This design was run with modified .lib files in place of the original ASAP7 PDK's. Gate delays, capacitances and power were changed (see the excerpt below), so these are not the results of the original ASAP7. The PDK's .lef, .gds and wire RC files are unchanged.

--- src/rtl/cu_sequencer.sv ---
// cu_sequencer: program sequencer and instruction decoder for the 4-bit
// computational unit. Fetches 8-bit instructions from an asynchronous-read
// program memory and drives the unit's control inputs. The decoded controls
// are registered: they are computed from pm_data in FETCH and presented
// during EXEC. reg_en is additionally gated by hold.
// Optional feature macro: CU_SEQ_CALL_EN (CALL/RET with a one-deep ret_pc).
module cu_sequencer #(
  parameter int PC_W         = 8,
  parameter int RST_HOLD_CYC = 2
) (
  input  logic            clk,
  input  logic            reset_n,
  input  logic [7:0]      pm_data,
  input  logic            r_eq_0,
  input  logic            hold,
  output logic [PC_W-1:0] pm_addr,
  output logic            sync_reset,
  output logic [3:0]      source_sel,
  output logic [8:0]      reg_en,
  output logic            x_sel,
  output logic            y_sel,
  output logic            i_sel,
  output logic [3:0]      ir_nibble
);

  typedef enum logic [1:0] {RST_HOLD, FETCH, EXEC, JADDR} state_t;

  typedef struct packed {
    logic [3:0] src;
    logic [8:0] en;
    logic       x;
    logic       y;
    logic       i;
    logic [3:0] nib;
  } ctl_t;

  localparam ctl_t       CTL_IDLE  = ctl_t'{4'd10, 9'd0, 1'b0, 1'b0, 1'b0, 4'd0};
  localparam logic [3:0] HOLD_LAST = 4'(RST_HOLD_CYC - 1);

  state_t          r_state;
  logic [PC_W-1:0] r_pc;
  logic [7:0]      r_ir;
  logic [3:0]      r_loop_cnt;
  logic [3:0]      r_hold_cnt;
  logic            r_sync_reset;
  logic            r_taken;
  ctl_t            r_ctl;
  logic            w_is_jump;
  logic            w_is_loop;
  logic            w_taken;
`ifdef CU_SEQ_CALL_EN
  logic [PC_W-1:0] r_ret_pc;
  logic            r_call;
  logic            w_is_ret;
  logic            w_is_call;
`endif

  // Destination field to reg_en bit: o_reg lives at bit 8, not bit 4.
  function automatic logic [8:0] dst_en(input logic [2:0] d);
    logic [8:0] e;
    e = '0;
    case (d)
      3'd0: e[0] = 1'b1;
      3'd1: e[1] = 1'b1;
      3'd2: e[2] = 1'b1;
      3'd3: e[3] = 1'b1;
      3'd4: e[8] = 1'b1;
      3'd5: e[5] = 1'b1;
      3'd6: e[6] = 1'b1;
      default: e[7] = 1'b1;
    endcase
    return e;
  endfunction

  // JUMP, LOOP and RET drive no datapath controls.
  function automatic ctl_t decode(input logic [7:0] ir);
    ctl_t c;
    c = CTL_IDLE;
    if (!ir[7]) begin
      c.src = 4'd8;
      c.nib = ir[3:0];
      c.en  = dst_en(ir[6:4]);
    end else if (ir[7:6] == 2'b10) begin
      c.src = {1'b0, ir[2:0]};
      c.en  = dst_en(ir[5:3]);
      c.i   = (ir == 8'hB6);
    end else if (ir[7:5] == 3'b110) begin
      c.x     = ir[4];
      c.y     = ir[3];
      c.nib   = ir[3:0];
      c.en[4] = 1'b1;
    end
    return c;
  endfunction

  // Classify the latched instruction and resolve the jump condition.
  always_comb begin
    w_is_loop = (r_ir[7:4] == 4'hF);
`ifdef CU_SEQ_CALL_EN
    w_is_ret  = (r_ir == 8'hE4);
    w_is_call = (r_ir == 8'hE3);
    w_is_jump = (r_ir[7:4] == 4'hE) && !w_is_ret;
`else
    w_is_jump = (r_ir[7:4] == 4'hE);
`endif
    case (r_ir[3:0])
      4'd0:    w_taken = 1'b1;
      4'd1:    w_taken = r_eq_0;
      4'd2:    w_taken = !r_eq_0;
`ifdef CU_SEQ_CALL_EN
      4'd3:    w_taken = 1'b1;
`endif
      default: w_taken = 1'b0;
    endcase
  end

  // Sequencer FSM with registered control outputs; hold freezes everything.
  always_ff @(posedge clk or negedge reset_n) begin
    if (!reset_n) begin
      r_state      <= RST_HOLD;
      r_pc         <= '0;
      r_ir         <= 8'hF0;
      r_loop_cnt   <= '0;
      r_hold_cnt   <= '0;
      r_sync_reset <= 1'b1;
      r_taken      <= 1'b0;
      r_ctl        <= CTL_IDLE;
`ifdef CU_SEQ_CALL_EN
      r_ret_pc     <= '0;
      r_call       <= 1'b0;
`endif
    end else if (!hold) begin
      case (r_state)
        RST_HOLD: begin
          if (r_hold_cnt == HOLD_LAST) begin
            r_state      <= FETCH;
            r_sync_reset <= 1'b0;
          end else begin
            r_hold_cnt <= r_hold_cnt + 4'd1;
          end
        end
        FETCH: begin
          r_ir    <= pm_data;
          r_pc    <= r_pc + PC_W'(1);
          r_ctl   <= decode(pm_data);
          r_state <= EXEC;
        end
        EXEC: begin
          r_ctl <= CTL_IDLE;
`ifdef CU_SEQ_CALL_EN
          if (w_is_ret) begin
            r_pc    <= r_ret_pc;
            r_state <= FETCH;
          end else
`endif
          if (w_is_jump) begin
            r_taken <= w_taken;
`ifdef CU_SEQ_CALL_EN
            r_call  <= w_is_call;
`endif
            r_state <= JADDR;
          end else if (w_is_loop) begin
            r_loop_cnt <= r_ir[3:0];
            r_state    <= FETCH;
          end else if (r_loop_cnt != 4'd0) begin
            // Repeat: keep the same controls for another EXEC cycle.
            r_loop_cnt <= r_loop_cnt - 4'd1;
            r_ctl      <= r_ctl;
          end else begin
            r_state <= FETCH;
          end
        end
        JADDR: begin
          if (r_taken) begin
            r_pc       <= PC_W'(pm_data);
            r_loop_cnt <= '0;
          end else begin
            r_pc <= r_pc + PC_W'(1);
          end
`ifdef CU_SEQ_CALL_EN
          if (r_call) r_ret_pc <= r_pc + PC_W'(1);
`endif
          r_state <= FETCH;
        end
        default: r_state <= RST_HOLD;
      endcase
    end
  end

  assign pm_addr    = r_pc;
  assign sync_reset = r_sync_reset;
  assign source_sel = r_ctl.src;
  assign reg_en     = hold ? '0 : r_ctl.en;
  assign x_sel      = r_ctl.x;
  assign y_sel      = r_ctl.y;
  assign i_sel      = r_ctl.i;
  assign ir_nibble  = r_ctl.nib;

endmodule

--- config.mk ---
export PLATFORM = asap7
export DESIGN_NAME = cu_sequencer
export DESIGN_NICKNAME = d
export VERILOG_FILES = /design/src/rtl/cu_sequencer.sv
export SDC_FILE = /design/constraint.sdc
export NUM_CORES = 1
export LEC_CHECK = 0
export CAP_MARGIN = 10
export CORE_MARGIN = 1
export CORE_UTILIZATION = 45
export CORNER = TC
export CTS_BUF_LIST = BUFx8_ASAP7_75t_R BUFx16f_ASAP7_75t_R
export DETAILED_ROUTE_END_ITERATION = 6
export DONT_BUFFER_PORTS = 1
export GPL_TIMING_DRIVEN = 0
export PLACE_DENSITY = 0.74
export SLEW_MARGIN = 20
export SYNTH_ARGS = -nofsm -noshare
export SYNTH_HDL_FRONTEND = slang
export SYNTH_SLANG_ARGS = --single-unit
export TC_NLDM_LIB_FILES = /design/modified/asap7sc7p5t_AO_RVT_TT_nldm_211120.lib /design/modified/asap7sc7p5t_INVBUF_RVT_TT_nldm_220122.lib /design/modified/asap7sc7p5t_OA_RVT_TT_nldm_211120.lib /design/modified/asap7sc7p5t_SIMPLE_RVT_TT_nldm_211120.lib /design/modified/asap7sc7p5t_SEQ_RVT_TT_nldm_220123.lib
--- constraint.sdc ---
# times in ps, capacitances in fF
create_clock -name clk -period 450 [get_ports clk]
set_input_delay 45 -clock clk [delete_from_list [all_inputs] [get_ports clk]]
set_output_delay 45 -clock clk [all_outputs]
set_load 1 [all_outputs]
--- asap7_excerpts/config.mk ---
# From asap7/config.mk (excerpt)
# The design's config.mk overrides what is set with ?=.
export DONT_USE_CELLS          = *x1p*_ASAP7* *xp*_ASAP7*
export DONT_USE_CELLS          += SDF* ICG*
export IO_PLACER_H             ?= M4
export IO_PLACER_V             ?= M5
export MIN_ROUTING_LAYER       ?= M2
export MIN_CLK_ROUTING_LAYER   ?= M4
export MAX_ROUTING_LAYER       ?= M7
--- asap7_excerpts/tech.lef ---
# From asap7/lef/asap7_tech_1x_201209.lef (excerpt)
LAYER M1
  TYPE ROUTING ;
  DIRECTION VERTICAL ;
  PITCH 0.036 ;
  WIDTH 0.018 ;
END M1
LAYER M2
  TYPE ROUTING ;
  DIRECTION HORIZONTAL ;
  WIDTH 0.018 ;
  PITCH 0.045 0.036 ;
END M2
LAYER M3
  TYPE ROUTING ;
  DIRECTION VERTICAL ;
  PITCH 0.036 ;
  WIDTH 0.018 ;
END M3
LAYER M4
  TYPE ROUTING ;
  DIRECTION HORIZONTAL ;
  PITCH 0.048 ;
  WIDTH 0.024 ;
END M4
LAYER M5
  TYPE ROUTING ;
  DIRECTION VERTICAL ;
  PITCH 0.048 ;
  WIDTH 0.024 ;
END M5
LAYER M6
  TYPE ROUTING ;
  DIRECTION HORIZONTAL ;
  PITCH 0.064 ;
  WIDTH 0.032 ;
END M6
LAYER M7
  TYPE ROUTING ;
  DIRECTION VERTICAL ;
  PITCH 0.064 ;
  WIDTH 0.032 ;
  TYPE ROUTING ;
  DIRECTION VERTICAL ;
END M7
# From asap7/lef/asap7sc7p5t_28_R_1x_220121a.lef (excerpt)
SITE asap7sc7p5t
  CLASS CORE ;
  SIZE 0.054 BY 0.270 ;
END asap7sc7p5t
--- asap7_excerpts/setRC.tcl ---
# From asap7/setRC.tcl (excerpt)
# kohm/um and fF/um, for estimates until the routed wires are extracted.
set_layer_rc -layer M2 -resistance 4.62311E-02 -capacitance 1.84542E-01
set_layer_rc -layer M3 -resistance 3.63251E-02 -capacitance 1.53955E-01
set_layer_rc -layer M4 -resistance 2.03083E-02 -capacitance 1.89434E-01
set_layer_rc -layer M5 -resistance 1.93005E-02 -capacitance 1.71593E-01
set_layer_rc -layer M6 -resistance 1.18619E-02 -capacitance 1.76146E-01
set_layer_rc -layer M7 -resistance 1.25311E-02 -capacitance 1.47030E-01
set_wire_rc -signal -resistance 3.23151E-02 -capacitance 1.73323E-01
set_wire_rc -clock -resistance 5.13971E-02 -capacitance 1.44549E-01
--- asap7_excerpts/modified/cells.lib ---
/* modified .lib: these are not the original PDK's values */
/* Excerpt of the modified library that the flow read. Cells: for some kinds of gate, the type with
   the most instances after synthesis (run 1). It also covers part of the worst setup path after
   synthesis (run 1). Delay tables are given for some arcs of that path, cut to the rows and columns
   near its slews and loads. The other tables are samples, cut to their first index points. All
   files have the units and conditions of the first. Everything else is left out. */
/* /design/modified/asap7sc7p5t_AO_RVT_TT_nldm_211120.lib (modified) */
library (asap7sc7p5t_AO_RVT_TT_nldm_211120) {
  delay_model : table_lookup;
  capacitive_load_unit (1,ff);
  leakage_power_unit : "1pW";
  time_unit : "1ps";
  voltage_unit : "1V";
  input_threshold_pct_fall : 50;
  input_threshold_pct_rise : 50;
  nom_voltage : 0.7;
  output_threshold_pct_fall : 50;
  output_threshold_pct_rise : 50;
  slew_lower_threshold_pct_fall : 10;
  slew_lower_threshold_pct_rise : 10;
  slew_upper_threshold_pct_fall : 90;
  slew_upper_threshold_pct_rise : 90;
  lu_table_template (delay_template_7x7_x1) {
    variable_1 : input_net_transition;
    variable_2 : total_output_net_capacitance;
  }
  power_lut_template (power_template_7x7_x1) {
    variable_1 : input_transition_time;
    variable_2 : total_output_net_capacitance;
  }
  cell (AO21x1_ASAP7_75t_R) {
    area : 0.08748;
    leakage_power () {
      value : 138.32;
    }
    pin (Y) {
      direction : output;
      function : "(A1 * A2) + (B)";
      timing () {
        related_pin : "A1";
        timing_sense : positive_unate;
        timing_type : combinational;
        cell_rise (delay_template_7x7_x1) {
          index_1 ("5, 10");
          index_2 ("0.72, 1.44");
          values ( \
            "16.8285, 20.1315", \
            "17.9467, 21.2481" \
          );
        }
      }
      internal_power () {
        related_pin : "B";
        when : "(!A1 * !A2)";
        rise_power (power_template_7x7_x1) {
          index_1 ("5, 10");
          index_2 ("0.72, 1.44");
          values ( \
            "0.15464, 0.160843", \
            "0.148275, 0.154128" \
          );
        }
      }
    }
    pin (A1) {
      direction : input;
      capacitance : 0.483742;
    }
    pin (A2) {
      direction : input;
      capacitance : 0.495917;
    }
    pin (B) {
      direction : input;
      capacitance : 0.496541;
    }
  }
}
/* /design/modified/asap7sc7p5t_INVBUF_RVT_TT_nldm_220122.lib (modified) */
library (asap7sc7p5t_INVBUF_RVT_TT_nldm_211120) {
  lu_table_template (delay_template_7x7_x1) {
    variable_1 : input_net_transition;
    variable_2 : total_output_net_capacitance;
  }
  cell (BUFx2_ASAP7_75t_R) {
    area : 0.0729;
    leakage_power () {
      value : 184.175;
    }
    pin (Y) {
      direction : output;
      function : "A";
    }
    pin (A) {
      direction : input;
      capacitance : 0.694563;
    }
  }
  cell (BUFx3_ASAP7_75t_R) {
    area : 0.08748;
    pin (Y) {
      direction : output;
      function : "A";
      timing () {
        related_pin : "A";
        timing_sense : positive_unate;
        timing_type : combinational;
        cell_rise (delay_template_7x7_x1) {
          index_1 ("40, 80, 160");
          index_2 ("5.76, 11.52");
          values ( \
            "60.1329, 74.8241", \
            "73.5781, 88.2806", \
            "91.8174, 106.553" \
          );
        }
      }
    }
    pin (A) {
      direction : input;
      capacitance : 0.818467;
    }
  }
  cell (INVx1_ASAP7_75t_R) {
    area : 0.04374;
    leakage_power () {
      value : 79.2961;
    }
    pin (Y) {
      direction : output;
      function : "!A";
      timing () {
        related_pin : "A";
        timing_sense : negative_unate;
        timing_type : combinational;
        cell_rise (delay_template_7x7_x1) {
          index_1 ("5, 10, 20");
          index_2 ("0.72, 1.44");
          values ( \
            "7.04529, 10.0381", \
            "8.87335, 11.8482", \
            "11.8251, 15.574" \
          );
        }
      }
    }
    pin (A) {
      direction : input;
      capacitance : 0.781109;
    }
  }
}
/* /design/modified/asap7sc7p5t_OA_RVT_TT_nldm_211120.lib (modified) */
library (asap7sc7p5t_OA_RVT_TT_nldm_211120) {
  lu_table_template (delay_template_7x7_x1) {
    variable_1 : input_net_transition;
    variable_2 : total_output_net_capacitance;
  }
  power_lut_template (power_template_7x7_x1) {
    variable_1 : input_transition_time;
    variable_2 : total_output_net_capacitance;
  }
  cell (OA211x2_ASAP7_75t_R) {
    area : 0.11664;
    pin (Y) {
      direction : output;
      function : "(A1 * B * C) + (A2 * B * C)";
      timing () {
        related_pin : "A2";
        timing_sense : positive_unate;
        timing_type : combinational;
        cell_rise (delay_template_7x7_x1) {
          index_1 ("20, 40, 80, 160");
          index_2 ("1.44, 2.88, 5.76");
          values ( \
            "55.1827, 62.8535, 75.5311", \
            "65.5191, 73.087, 85.7964", \
            "79.8071, 87.6245, 100.531", \
            "99.0126, 107.098, 120.153" \
          );
        }
      }
    }
    pin (A1) {
      direction : input;
      capacitance : 0.63452;
    }
    pin (A2) {
      direction : input;
      capacitance : 0.67198;
    }
    pin (B) {
      direction : input;
      capacitance : 0.511956;
    }
    pin (C) {
      direction : input;
      capacitance : 0.52579;
    }
  }
  cell (OA21x2_ASAP7_75t_R) {
    area : 0.10206;
    leakage_power () {
      value : 384.096;
    }
    pin (Y) {
      direction : output;
      function : "(A1 * B) + (A2 * B)";
      timing () {
        related_pin : "A1";
        timing_sense : positive_unate;
        timing_type : combinational;
        cell_rise (delay_template_7x7_x1) {
          index_1 ("10, 20, 40");
          index_2 ("1.44, 2.88, 5.76");
          values ( \
            "41.4949, 48.2575, 59.9884", \
            "47.5692, 54.229, 65.9806", \
            "57.8141, 64.618, 76.3379" \
          );
        }
      }
      timing () {
        related_pin : "A2";
        timing_sense : positive_unate;
        timing_type : combinational;
        cell_rise (delay_template_7x7_x1) {
          index_1 ("40, 80");
          index_2 ("1.44, 2.88, 5.76");
          values ( \
            "56.0425, 62.9576, 74.7355", \
            "69.0403, 76.008, 87.8806" \
          );
        }
      }
      internal_power () {
        related_pin : "B";
        when : "(!A1 * A2)";
        rise_power (power_template_7x7_x1) {
          index_1 ("5, 10, 20");
          index_2 ("1.44, 2.88, 5.76");
          values ( \
            "0.248866, 0.260893, 0.273094", \
            "0.243561, 0.255225, 0.267738", \
            "0.237565, 0.242965, 0.256556" \
          );
        }
      }
    }
    pin (A1) {
      direction : input;
      capacitance : 0.721089;
    }
    pin (A2) {
      direction : input;
      capacitance : 0.760358;
    }
    pin (B) {
      direction : input;
      capacitance : 0.74445;
    }
  }
}
/* /design/modified/asap7sc7p5t_SIMPLE_RVT_TT_nldm_211120.lib (modified) */
library (asap7sc7p5t_SIMPLE_RVT_TT_nldm_211120) {
  lu_table_template (delay_template_7x7_x1) {
    variable_1 : input_net_transition;
    variable_2 : total_output_net_capacitance;
  }
  cell (AND4x1_ASAP7_75t_R) {
    area : 0.10206;
    leakage_power () {
      value : 143.719;
    }
    pin (Y) {
      direction : output;
      function : "(A * B * C * D)";
      timing () {
        related_pin : "A";
        timing_sense : positive_unate;
        timing_type : combinational;
        cell_rise (delay_template_7x7_x1) {
          index_1 ("20, 40, 80, 160");
          index_2 ("0.72, 1.44, 2.88, 5.76");
          values ( \
            "44.9526, 51.111, 61.5081, 79.7801", \
            "52.6648, 58.9168, 69.3218, 87.6758", \
            "63.3845, 69.6688, 80.3076, 99.1139", \
            "79.2991, 85.6868, 96.3723, 114.976" \
          );
        }
      }
    }
    pin (A) {
      direction : input;
      capacitance : 0.64219;
    }
    pin (B) {
      direction : input;
      capacitance : 0.596723;
    }
    pin (C) {
      direction : input;
      capacitance : 0.593248;
    }
    pin (D) {
      direction : input;
      capacitance : 0.613201;
    }
  }
  cell (NAND2x1_ASAP7_75t_R) {
    area : 0.08748;
    leakage_power () {
      value : 128.642;
    }
    pin (Y) {
      direction : output;
      function : "(!A) + (!B)";
      timing () {
        related_pin : "A";
        timing_sense : negative_unate;
        timing_type : combinational;
        cell_rise (delay_template_7x7_x1) {
          index_1 ("5, 10, 20");
          index_2 ("0.72, 1.44, 2.88");
          values ( \
            "13.8015, 17.7439, 25.4333", \
            "16.083, 20.1548, 27.8185", \
            "20.9484, 24.9435, 32.7022" \
          );
        }
      }
    }
    pin (A) {
      direction : input;
      capacitance : 1.19812;
    }
    pin (B) {
      direction : input;
      capacitance : 1.1983;
    }
  }
  cell (NOR2x1_ASAP7_75t_R) {
    area : 0.08748;
    leakage_power () {
      value : 134.583;
    }
    pin (Y) {
      direction : output;
      function : "(!A * !B)";
      timing () {
        related_pin : "A";
        timing_sense : negative_unate;
        timing_type : combinational;
        cell_rise (delay_template_7x7_x1) {
          index_1 ("5, 10, 20");
          index_2 ("0.72, 1.44, 2.88");
          values ( \
            "11.5852, 15.0874, 21.9867", \
            "13.4621, 16.9919, 23.9271", \
            "16.4421, 20.3699, 27.3423" \
          );
        }
      }
    }
    pin (A) {
      direction : input;
      capacitance : 1.08147;
    }
    pin (B) {
      direction : input;
      capacitance : 1.09855;
    }
  }
  cell (OR3x1_ASAP7_75t_R) {
    area : 0.08748;
    leakage_power () {
      value : 106.689;
    }
    pin (Y) {
      direction : output;
      function : "(A) + (B) + (C)";
      timing () {
        related_pin : "A";
        timing_sense : positive_unate;
        timing_type : combinational;
        cell_rise (delay_template_7x7_x1) {
          index_1 ("5, 10");
          index_2 ("0.72, 1.44");
          values ( \
            "19.5579, 24.0565", \
            "22.0212, 26.5113" \
          );
        }
      }
    }
    pin (A) {
      direction : input;
      capacitance : 0.692066;
    }
    pin (B) {
      direction : input;
      capacitance : 0.647083;
    }
    pin (C) {
      direction : input;
      capacitance : 0.647417;
    }
  }
  cell (TIEHIx1_ASAP7_75t_R) {
    area : 0.04374;
    leakage_power () {
      value : 1.87642;
    }
    pin (H) {
      direction : output;
      function : "1";
    }
  }
  cell (XNOR2x2_ASAP7_75t_R) {
    area : 0.16038;
    leakage_power () {
      value : 248.364;
    }
    pin (Y) {
      direction : output;
      function : "(A * B) + (!A * !B)";
      timing () {
        related_pin : "A";
        timing_sense : positive_unate;
        timing_type : combinational;
        when : "B";
        cell_rise (delay_template_7x7_x1) {
          index_1 ("5, 10, 20");
          index_2 ("1.44, 2.88");
          values ( \
            "31.2817, 36.561", \
            "32.9311, 38.2096", \
            "36.1425, 41.4036" \
          );
        }
      }
    }
    pin (A) {
      direction : input;
      capacitance : 1.26445;
    }
    pin (B) {
      direction : input;
      capacitance : 1.22245;
    }
  }
}
/* /design/modified/asap7sc7p5t_SEQ_RVT_TT_nldm_220123.lib (modified) */
library (asap7sc7p5t_SEQ_RVT_TT_nldm_220123) {
  lu_table_template (delay_template_7x7) {
    variable_1 : input_net_transition;
    variable_2 : total_output_net_capacitance;
  }
  power_lut_template (passive_power_template_7x1) {
    variable_1 : input_transition_time;
  }
  cell (DFFASRHQNx1_ASAP7_75t_R) {
    area : 0.37908;
    leakage_power () {
      value : 398.206;
    }
    pin (QN) {
      direction : output;
      function : "IQN";
      timing () {
        related_pin : "CLK";
        timing_sense : non_unate;
        timing_type : rising_edge;
        cell_rise (delay_template_7x7) {
          index_1 ("5, 10, 20");
          index_2 ("2.88, 5.76, 11.52");
          values ( \
            "100.102, 121.827, 159.216", \
            "102.765, 124.491, 161.88", \
            "107.945, 129.663, 167.084" \
          );
        }
      }
    }
    pin (CLK) {
      direction : input;
      capacitance : 0.509189;
      internal_power () {
        when : "(!D * !RESETN * !SETN * !QN)";
        rise_power (passive_power_template_7x1) {
          index_1 ("5, 10");
          values ( \
            "0.307066, 0.303724" \
          );
        }
      }
    }
    pin (D) {
      direction : input;
      capacitance : 0.617847;
    }
    pin (RESETN) {
      direction : input;
      capacitance : 0.813769;
    }
    pin (SETN) {
      direction : input;
      capacitance : 1.1874;
    }
    ff (IQN,IQNN) {
      clear : "!SETN";
      clocked_on : "CLK";
      next_state : "!D";
      preset : "!RESETN";
    }
  }
}
(results with the modified .lib)
# Yosys cells after proc, flatten, opt, wreduce, memory -nomap -nowiden
# Cells that the tools add are included.
# word_totals
elab_cells,111
regBits,48
output_inout_bits,29
# classes
n_eq_ne,28
n_bitwise,2
n_reduce_logical,19
add_sub_neg,3
n_mux,46
# ops
op,n
$mux W20,3
$pmux W20 S2,1
$mux W4,8
$eq A3 B3 Y1 const B,7
$mux W1,19
$mux W8,2
$pmux W8 S2,1
$reduce_and A3 Y1,5
$reduce_or A7 Y1,2
$mux W13,1
$eq A3 B2 Y1 const B,4
$mux W2,6
$mux W9,1
$add A8 B1 Y8 const B,1
$eq A4 B1 Y1 const B,2
$eq A4 B4 Y1 const B,2
$eq A8 B8 Y1 const B,1
$pmux W2 S4,1
$pmux W4 S2,1
$eq A2 B2 Y1 const B,3
$eq A3 B1 Y1 const B,2
$logic_not A3 Y1,2
$ne A2 B2 Y1 const B,3
$reduce_bool A2 Y1,3
other kinds (15),17

# Logic depth before layout (Yosys ltp)
# Gate-level depths: netlist (run 1).
# logic_depth
word_depth,6
ltp_mapped,7
ltp_nobuf,5

# Least setup slack after synthesis (run 1)
# No wires, ideal clock.
# synth_timing
path_type,register to register
start,register r_loop_cnt[0]
end,"register r_ctl, in the netlist ir_nibble[1]"
stages_incl_launch_ff,6
arrival_time_ps,458.2
slack_ps,-50.3
setup_ps,42.1
t_required_ps,407.9
path_cell_list,DFFASRHQNx1 > AND4x1 > OA211x2 > OA21x2 > BUFx3 > OA21x2
# synth_via
elab_chain_len,3
# synth_lines
element,line,rtl
from (decl),43,logic [3:0] r_loop_cnt;
from (signal assigned),163,r_loop_cnt <= r_ir[3:0];
from (signal assigned),167,r_loop_cnt <= r_loop_cnt - 4'd1;
$reduce_bool A4 Y1,165,end else if (r_loop_cnt != 4'd0) begin
$ne A4 B4 Y1 (no source line),n/a,
$reduce_and A3 Y1 (no source line),n/a,
to (signal assigned),145,r_ctl <= decode(pm_data);
to (signal assigned),168,r_ctl <= r_ctl;
to (decl),47,ctl_t r_ctl;
# Every way passes these cells.
# A chain may end at the register's enable or synchronous reset.

# Worst setup path after layout (run 1)
# layout_timing
start,register r_state[1]
end,register r_ctl[13] (netlist bit)
# layout_via
elab_chain_len,3
word_cells_on_any_way,6
classes_between,3 x eq/ne; 1 x mux; 2 x reduce/logical
# layout_lines
element,line,rtl
from (decl),40,state_t r_state;
from (signal assigned),120,r_state <= RST_HOLD;
from (signal assigned),136,r_state <= FETCH;
from (signal assigned),146,r_state <= EXEC;
$eq A2 B2 Y1 or $eq A2 B1 Y1 (tied branches),133,case (r_state)
$ne A4 B4 Y1 (no source line) or $reduce_bool A2 Y1 (tied branches),n/a,
$reduce_and A3 Y1 (no source line),n/a,
# Several ways; a longest one is shown, not always the timed one.

# The excerpt's cells in the synthesized netlist (run 1)
# synth_cells_by_type
lib_cell,n,total_area_um2
DFFASRHQNx1,48,18.196
INVx1,36,1.575
AO21x1,31,2.712
NOR2x1,26,2.274
OA21x2,24,2.449
BUFx2,22,1.604
OR3x1,12,1.050
NAND2x1,11,0.962
AND4x1,10,1.021
OA211x2,5,0.583
XNOR2x2,2,0.321
BUFx3,2,0.175
TIEHIx1,1,0.044
types not in the excerpt (17),70,7.698
all cells,300,40.664

# Slew, load and delay along the worst setup path after synthesis (run 1)
# No wires, ideal clock.
# synth_launch
path_type,register to register
launch_clock_arrival_ps,0.0
# synth_path_arcs
lib_cell,pins,edge_in_out,input_slew_ps,load_cap_fF,arc_delay_ps,out_arrival_ps
DFFASRHQNx1,CLK -> QN,rise -> rise,0.0,4.19,107.3,107.3
AND4x1,A -> Y,rise -> rise,77.3,2.52,76.9,184.3
OA211x2,A2 -> Y,rise -> rise,46.5,2.16,71.6,255.9
OA21x2,A1 -> Y,rise -> rise,33.2,5.24,70.7,326.6
BUFx3,A -> Y,rise -> rise,52.8,9.23,73.3,399.9
OA21x2,A2 -> Y,rise -> rise,59.2,0.62,58.3,458.2
# synth_path_end
arrival_time_ps,458.2
t_required_ps,407.9
slack_ps,-50.3

(results with the modified .lib)
==> impl_metrics.csv, run 1 <==
group,metric,value,unit
status,status,"finished, violations left",
status,violations,"negative setup slack",
placement,dp_hpwl,575.1,microns
drt,first_pass_iters,4,
finish,layout_common_cells,"48 x DFFASRHQNx1, 48 x TIEHIx1, 41 x BUFx2",
flow_run,drv_cap,0,
placement,place_ws,-75.35,ps
hold_path,worstHoldPathType,"in -> reg",
timing,fmaxAchievable,2.002,GHz
finish,fin_nets,403,
synth,synth_area,40.66,sq um
grt,grt-ovfl-total,0,
floorplanning,initial_utilization,46.87,%
clock_tree,clk_pin_slew_worst_paths,35,ps
worst_setup_path,slowest_delay,142,ps
placement,portBuffers,0,
timing,tightest_slew,122.9,ps
synth,postSynthCellCount,300,
drt,ant_nets,0,
floorplanning,fp.coreArea,86.75,sq um
grt,grt_usage,7.945,%
finish,num_antenna_cells,0,
floorplanning,die-width,11.51,microns
worst_setup_path,crit_slowest_cell,"DFFASRHQNx1",
grt,grt_max_degree,39,
worst_setup_path,cp_common_cell,"OAI21x1",
timing,finClkSkew,6.361,ps
worst_setup_path,crit_end,"r_ctl[13]$_DFFE_PN0P_",
clock_tree,cts_root_buf,"BUFx8",
worst_setup_path,reg2reg_from,"r_state[1]$_DFFE_PN0P_",
clock_tree,numCtsBuffers,5,
synth,synth_top_area_cell,"DFFASRHQNx1",
synth,syn-mean-instance-area,0.1355,sq um
worst_setup_path,cp.arrival,569,ps
drt,vias_per_cell,6.846,
finish,fillerInstances,464,
worst_setup_path,rrSetupSlack,-49,ps
timing,finalHoldViolCount,0,
worst_setup_path,critPathRequiredTime,520,ps
finish,drive_above_1_share,31.12,%
floorplanning,dieArea,132.4,sq um
synth,synth_top_area_share,44.75,%
synth,synth_cell_type_count,30,
finish,area_delta_synth_final,21.08,%
drt,wirelength,869,microns
clock_tree,cts.sinks,48,
clock_tree,cts_max_path_buffers,2,
synth,netlist_top_cells_area,"DFFASRHQNx1 45%, AO21x1 6.7%, OA21x2 6.0%",
drt,drt_iter0_markers,58,
drt,drcViolationCount,0,
drt,wl_m2,298,microns
grt,grt_pass1_vias,2880,
pwr,p_total,0.7334,mW
placement,dpl.cell_count,415,
worst_setup_path,crit_start,"r_state[1]$_DFFE_PN0P_",
clock_tree,insertion_delay,101,ps
grt,grt_pass1_wl,1384,microns
worst_setup_path,r2r-end,"r_ctl[13]$_DFFE_PN0P_",
worst_setup_path,worstRegToRegCells,6,
drt,wl_m4,96,microns
pwr,power_density,14900,mW/mm^2
synth,ys_warn_count,1,
worst_setup_path,worst_setup_path_start_kind,"flip-flop",
timing,rsz0062_at_grt,"true",
drt,vias,3149,
floorplanning,pin_count,41,
pwr,ir_worst_vdd,0.003885,V
finish,final_cells,460,
worst_setup_path,critPathKind,"reg -> reg",
clock_tree,cts_tree,"built",
worst_setup_path,endpoint_kind,"flip-flop",
timing,setup_ws,-49.46,ps
pwr,power_leakage,50.27,nW
floorplanning,die_y,11.51,microns
timing,post-route-period-util,111.0,%
finish,fin_util,56.76,%
clock_tree,htreeDepth,2,
synth,synth_seq_cells,48,
timing,report.final.slew_viol_count,0,
drt,wl_per_cell,1.889,microns
timing,relSlewSlack,61.59,%
drt,m3_length,450,microns
synth,yosysSeqAreaShare,44.75,%
worst_setup_path,cp_cell_sequence,"INVx2, OA211x2, OAI21x1, BUFx3, OR4x1, OAI21x1",
worst_setup_path,crit_fanout,7,
timing,min_period,499.5,ps
floorplanning,rows,34,
placement,place_congestion,0.5481,
timing,setup_viol,24,
sequential cells by signal, indices dropped and copies added (netlist names):
| register | count |
|---|---|
| r_taken | 1 |
| i_sel | 1 |
| r_ctl | 9 |
| r_state | 2 |
| ir_nibble | 4 |
| x_sel | 1 |
| r_hold_cnt | 4 |
| sync_reset | 1 |
| r_loop_cnt | 4 |
| source_sel | 4 |
| y_sel | 1 |
| r_ir | 8 |
| pm_addr | 8 |
final cells by class:
type                       instances  area [sq um]  share of cell area, %
multi-input combinational        188         18.75                  38.08
sequential                        48         18.20                  36.96
timing repair buffer              37         3.164                  6.426
buffer                            26         2.158                  4.383
tie                               48         2.100                  4.264
tap                               68         1.983                  4.027
inverter                          37         1.691                  3.435
clock buffer                       6         1.050                  2.132
clock inverter                     2        0.1458                 0.2961
through the flow:
step | instance area [sq um] | hold WS (ps) | setup TNS [ps]
after global placement | 44.85 | 12.92 | -1011
after global routing | 49.24 | 3.116 | -833.4
final | 49.24 | 2.689 | -670.3
after floorplan | 42.87 | 3.932 | -447.7
after detailed placement | 44.85 | 12.92 | -1049
after CTS | 48.86 | 1.665 | -652.4
critical path, delay by kind of cell (launching register included):
family / cells / cell delay [ps]
AOI/OAI and AO/OA: 3 / 142
buffers and inverters: 2 / 113
DFF: 1 / 142
and+or+nand+nor: 1 / 70
per-layer routing:
metal | GRT usage, % | vias up | part of all wire, %
M6 | 0 | 0 | 0
M7 | 0 | - | 0
M3 | 17.10 | 219 | 52
M5 | 1.669 | 0 | 2.8
M1 | - | 1160 | -
M2 | 17.32 | 1736 | 34
M4 | 2.540 | 34 | 11
cell usage after synthesis:
master,instances
DFFASRHQNx1,48
INVx1,36
AO21x1,31
NOR2x1,26
OA21x2,24
BUFx2,22
OR3x1,12
NAND2x1,11
OR4x1,11
AND4x1,10
AND2x2,9
AND3x1,9
OAI21x1,8
AND5x1,6
AO32x1,5
OA211x2,5
AOI21x1,4
OR2x2,4
BUFx6f,3
OAI22x1,3
BUFx3,2
NOR3x1,2
XNOR2x2,2
AO221x1,1
AO22x1,1
INVx5,1
OR4x2,1
OR5x1,1
TIEHIx1,1
XOR2x2,1
worst min-delay path by stage:
stage	start	endpoint	slack (ps)	depth (start not counted)
2_1_floorplan	reset_n	r_ir[4]$_DFFE_PN1P_	4	0
3_3_place_gp	reset_n	pm_addr[1]$_DFFE_PN0P_	13	0
3_5_place_dp	reset_n	r_hold_cnt[3]$_DFFE_PN0P_	13	0
4_1_cts	pm_data[6]	source_sel[0]$_DFFE_PN0P_	2	4
5_1_grt	hold	r_hold_cnt[0]$_DFFE_PN0P_	3	3
6_report	hold	r_hold_cnt[0]$_DFFE_PN0P_	3	3
report_power, final:
group          switching, mW  total, mW  internal (mW)
Clock                 0.0475     0.0908         0.0433
Sequential            0.0581      0.285          0.227
Combinational          0.159      0.358          0.199
Total                  0.264      0.733          0.469
logic make-up (layout without fill, tap and decap cells):
logic type	after synthesis	after routing	share of synthesized area (%)
AOI/OAI and AO/OA	82	82	20.76
and+or+nand+nor	102	103	23.63
DFF	48	48	44.75
buffers and inverters	64	108	9.573
xor gates and xnor gates	3	3	1.183
other	1	48	0.1076
what timing repair did:
item | CTS | global route
setup buffers | 9 | 3
gates cloned | 2 | 1
setup endpoints to repair | 25 | 25
hold buffers | 23 | 0
pin swaps | 7 | 4
endpoints found under the hold margin | 80 | 0
Note: power is estimated with default switching activity, not from simulation.
==> run 2, diff against run 1 <==
CORE_UTILIZATION = 55   (was 45)
PLACE_DENSITY = 0.86   (was 0.74)
(results with the modified .lib)
==> impl_metrics.csv, run 2 (same netlist as run 1, synthesis figures left out) <==
group,metric,value,unit
status,status,"finished, violations left",
status,violations,"negative setup slack",
floorplanning,die-width,10.60,microns
drt,wl_per_cell,1.936,microns
placement,place_congestion,0.5552,
grt,grt_usage,9.263,%
timing,finClkSkew,6.938,ps
floorplanning,pin_count,41,
clock_tree,insertion_delay,101,ps
clock_tree,cts_root_buf,"BUFx8",
worst_setup_path,critPathKind,"reg -> reg",
timing,relSlewSlack,58.93,%
finish,layout_common_cells,"48 x DFFASRHQNx1, 48 x TIEHIx1, 39 x BUFx2",
placement,dp_hpwl,571.2,microns
clock_tree,clk_pin_slew_worst_paths,36,ps
drt,drt_iter0_markers,103,
grt,grt_pass1_vias,2807,
finish,ff_latch_area,18.20,sq um
timing,post-route-period-util,113.5,%
clock_tree,numCtsBuffers,5,
timing,finalHoldViolCount,0,
drt,vias_per_cell,7.013,
clock_tree,htreeDepth,2,
pwr,combPwrFrac,49.6,%
flow_run,drv_cap,0,
pwr,power_switching_share,36.15,%
worst_setup_path,crit_fanout,5,
floorplanning,rows,31,
pwr,p_sw,0.2686,mW
drt,wirelength,879,microns
finish,fin_nets,403,
finish,drive_above_1_share,31.12,%
hold_path,worstHoldPathType,"in -> reg",
finish,regMostFlops,"r_ctl",
grt,grt-ovfl-total,0,
worst_setup_path,endpoint_kind,"flip-flop",
timing,fmaxAchievable,1.958,GHz
floorplanning,initial_utilization,56.94,%
finish,multi_input_area,18.90,sq um
finish,area_delta_synth_final,21.15,%
timing,rsz0062_at_grt,"true",
clock_tree,cts_tree,"built",
pwr,p_seq_share,38.5,%
timing,setup_viol,26,
clock_tree,cts_max_path_buffers,2,
worst_setup_path,worst_setup_path_start_kind,"flip-flop",
pwr,ir_worst_vdd,0.003716,V
grt,grt_pass1_wl,1342,microns
drt,drcViolationCount,0,
drt,first_pass_iters,4,
placement,place_ws,-77.23,ps
timing,tns,-738.0,ps
floorplanning,dieArea,112.3,sq um
clock_tree,cts.sinks,48,
worst_setup_path,cp.arrival,581,ps
timing,tightest_slew,131.4,ps
placement,portBuffers,0,
drt,vias,3184,
timing,setup_ws,-60.84,ps
pwr,power_density,15080,mW/mm^2
finish,num_antenna_cells,0,
timing,min_period,510.8,ps
pwr,power_frac_clock,11.9,%
floorplanning,die_y,10.60,microns
finish,fillerInstances,344,
drt,ant_nets,0,
pwr,power_leakage,50.55,nW
grt,grt_max_degree,42,
worst_setup_path,critPathRequiredTime,520,ps
finish,largest_reg_flops,9,
floorplanning,fp.coreArea,71.41,sq um
pwr,intPower,0.4743,mW
timing,report.final.slew_viol_count,0,
[run 2: cell types whose count changed in the layout (fill, tap and decap cells not counted)]
cell     change
BUFx2        -2
BUFx3        +1
BUFx6f       +1
INVx1        +1
INVx3        -1
NAND2x1      -1
NAND2x2      +1
OR2x2        -1
OR2x6        +1
[run 2: timing repair]
item	in CTS	in global routing
setup buffers	8	9
gates cloned	1	2
hold buffers	21	2
endpoints found under the hold margin	77	2
endpoints found under the setup margin	25	31
pin swaps	6	16
[run 2: power by group through the flow]
| stage | clock network, mW | registers, mW | logic (mW) |
|---|---|---|---|
| 2_1_floorplan | 0 | 0.285 | 0.296 |
| 3_3_place_gp | 0 | 0.291 | 0.315 |
| 3_5_place_dp | 0 | 0.292 | 0.319 |
| 4_1_cts | 0.0888 | 0.285 | 0.345 |
| 5_1_grt | 0.0921 | 0.290 | 0.381 |
| 6_report | 0.0884 | 0.286 | 0.369 |
[run 2: worst paths after layout]
check	start	end	slack, ps	depth (start not counted)
max in group asynchronous	reset_n	r_loop_cnt[3]$_DFFE_PN0P_	308	4
min in group asynchronous	reset_n	source_sel[3]$_DFFE_PN1P_	9	3
hold / removal	hold	r_hold_cnt[0]$_DFFE_PN0P_	2	3
setup / recovery	r_loop_cnt[1]$_DFFE_PN0P_	r_ctl[13]$_DFFE_PN0P_	-61	6
hold reg to reg	sync_reset$_DFFE_PN1P_	sync_reset$_DFFE_PN1P_	81	1
setup reg to reg	r_loop_cnt[1]$_DFFE_PN0P_	r_ctl[13]$_DFFE_PN0P_	-61	6
[run 2: area by class of cell]
class	instances	area share, %
clock buffer	6	2.131
clock inverter	2	0.2368
tie	48	4.262
sequential	48	36.93
tap	62	3.670
inverter	37	3.433
multi-input combinational	188	38.35
buffer	21	3.611
timing repair buffer	42	7.369
[run 2: through the flow]
step / hold slack [ps] / instance area (sq um) / util, % / power (mW) / cells
after floorplan: 3.932 / 42.87 / - / 0.5814 / 347
after global placement: 11.54 / 44.67 / 62.56 / 0.6064 / 409
after detailed placement: 9.116 / 44.67 / 62.56 / 0.6114 / 409
after CTS: -0.09252 / 48.38 / 67.74 / 0.7193 / 446
after global routing: 1.033 / 49.27 / 68.99 / 0.7624 / 454
final: 1.961 / 49.27 / 68.99 / 0.7429 / 454
[run 2: critical path, cell delays in order, from the launching register on]
cell	delay [ps]
DFFASRHQNx1	115
AND4x2	74
OA211x2	71
OAI21x1	47
BUFx3	80
OR4x1	70
OAI21x1	22
[run 2: layer usage]
| metal | part of all wire, % | wire length [microns] | track usage (%) |
|---|---|---|---|
| M2 | 32 | 285 | 19.34 |
| M3 | 52 | 456 | 19.90 |
| M4 | 12 | 109 | 3.520 |
| M5 | 3.2 | 28 | 2.341 |
| M6 | 0 | 0 | 0 |
| M7 | 0 | 0 | 0 |
==> run 3, diff against run 2 <==
PLACE_DENSITY = 0.83   (was 0.86)
TNS_END_PERCENT = 5   (was default)
clock period = 610 ps   (was 450 ps; I/O delays follow)
(results with the modified .lib)
==> impl_metrics.csv, run 3 (same netlist as run 1, synthesis figures left out) <==
group,metric,value,unit
drt,first_pass_iters,4,
pwr,power_leakage,45.93,nW
pwr,ir_worst_vdd,0.003090,V
worst_setup_path,crit_fanout,10,
worst_setup_path,worst_setup_path_start_kind,"flip-flop",
timing,fmaxAchievable,1.827,GHz
floorplanning,dieArea,112.3,sq um
placement,place_congestion,0.5623,
timing,tns,0,ps
drt,drcViolationCount,0,
worst_setup_path,cp.arrival,623,ps
placement,portBuffers,0,
finish,largest_reg_flops,9,
worst_setup_path,critPathKind,"reg -> reg",
timing,setup_viol,0,
flow_run,drv_cap,0,
timing,report.final.slew_viol_count,0,
clock_tree,numCtsBuffers,5,
grt,grt_pass1_wl,1289,microns
finish,layout_common_cells,"48 x DFFASRHQNx1, 48 x TIEHIx1, 36 x INVx1",
pwr,power_density,11160,mW/mm^2
grt,grt_pass1_vias,2710,
finish,num_antenna_cells,0,
worst_setup_path,critPathRequiredTime,686,ps
finish,fin_nets,379,
hold_path,worstHoldPathType,"in -> async",
floorplanning,rows,31,
drt,vias,2955,
clock_tree,insertion_delay,103,ps
drt,vias_per_cell,6.872,
placement,place_ws,67.65,ps
finish,fillerInstances,380,
timing,rsz0062_at_grt,"false",
floorplanning,fp.coreArea,71.41,sq um
finish,fin_util,65.41,%
timing,min_period,547.4,ps
finish,area_delta_synth_final,14.88,%
drt,wirelength,810,microns
finish,drive_above_1_share,25.82,%
status,status,"finished, violations left",
timing,setup_ws,62.56,ps
floorplanning,die-width,10.60,microns
grt,grt_usage,8.933,%
timing,hold_slack,-1.395,ps
floorplanning,pin_count,41,
clock_tree,cts_root_buf,"BUFx8",
timing,finClkSkew,6.864,ps
worst_setup_path,endpoint_kind,"flip-flop",
timing,tightest_slew,137.1,ps
floorplanning,initial_utilization,56.94,%
timing,post-route-period-util,89.74,%
finish,regMostFlops,"r_ctl",
floorplanning,die_y,10.60,microns
clock_tree,htreeDepth,2,
clock_tree,clk_pin_slew_worst_paths,38,ps
drt,drt_iter0_markers,60,
clock_tree,cts.sinks,48,
placement,dp_hpwl,578,microns
grt,grt_max_degree,49,
timing,relSlewSlack,57.17,%
clock_tree,cts_tree,"built",
drt,wl_per_cell,1.884,microns
clock_tree,cts_max_path_buffers,2,
status,violations,"negative hold slack",
grt,grt-ovfl-total,0,
drt,ant_nets,0,
timing,finalHoldViolCount,3,
[run 3: changes by cell type in the layout (fill, tap and decap cells not counted), moves of 2 or more]
| cell | change |
|---|---|
| NAND2x1 | +2 |
| BUFx8 | -2 |
| BUFx3 | -15 |
| NAND2x2 | -2 |
| BUFx2 | -5 |
| BUFx6f | -2 |
[run 3: metal layers]
metal	track usage, %	part of all wire [%]	wire (microns)	vias up
M7	0	0	0	-
M6	0	0	0	0
M2	19.08	33	268	1603
M4	2.866	11	91	33
M5	2.303	3.2	26	0
M1	-	-	-	1111
M3	19.20	52	423	208
[run 3: worst max-delay path, cell delays in order, from the launching register on]
cell,delay (ps)
DFFASRHQNx1,131
AND4x1,85
OA211x2,77
OA21x2,78
BUFx3,82
OA21x2,64
[run 3: path summary, 6_finish.rpt]
check | from | end | slack (ps) | cells past startpoint
setup / recovery | r_loop_cnt[0]$_DFFE_PN0P_ | ir_nibble[1]$_DFFE_PN0P_ | 63 | 5
max in group asynchronous | reset_n | sync_reset$_DFFE_PN1P_ | 506 | 2
setup reg to reg | r_loop_cnt[0]$_DFFE_PN0P_ | ir_nibble[1]$_DFFE_PN0P_ | 63 | 5
min in group clk | hold | r_state[0]$_DFFE_PN0P_ | -0.4 | 2
hold / removal | reset_n | ir_nibble[2]$_DFFE_PN0P_ | -1 | 2
hold reg to reg | sync_reset$_DFFE_PN1P_ | sync_reset$_DFFE_PN1P_ | 79 | 1
[run 3: where the power goes]
part	internal [mW]	total, mW	switching, mW
Combinational	0.134	0.243	0.109
Clock	0.0288	0.0661	0.0373
Sequential	0.167	0.212	0.0448
Total	0.331	0.521	0.191
[run 3: metrics by stage]
stage	cells	cell area (sq um)	total power, mW
finish	430	46.71	0.5213
global route	430	46.71	0.5359
CTS	430	46.71	0.5209
detailed placement	409	44.53	0.4486
global placement	409	44.53	0.4453
floorplan	347	42.72	0.4264
[run 3: area by class of cell]
| cell class | instances | area [sq um] | area share [%] |
|---|---|---|---|
| tap | 62 | 1.808 | 3.870 |
| timing repair buffer | 13 | 1.050 | 2.247 |
| clock buffer | 5 | 0.8748 | 1.873 |
| sequential | 48 | 18.20 | 38.95 |
| multi-input combinational | 187 | 18.53 | 39.67 |
| clock inverter | 3 | 0.2624 | 0.5618 |
| tie | 48 | 2.100 | 4.494 |
| inverter | 37 | 1.677 | 3.589 |
| buffer | 27 | 2.216 | 4.744 |
[run 3: what timing repair did]
| item | CTS | global route |
|---|---|---|
| hold buffers | 13 | 0 |
| setup buffers | 0 | 0 |
| hold endpoints to repair | 66 | 0 |
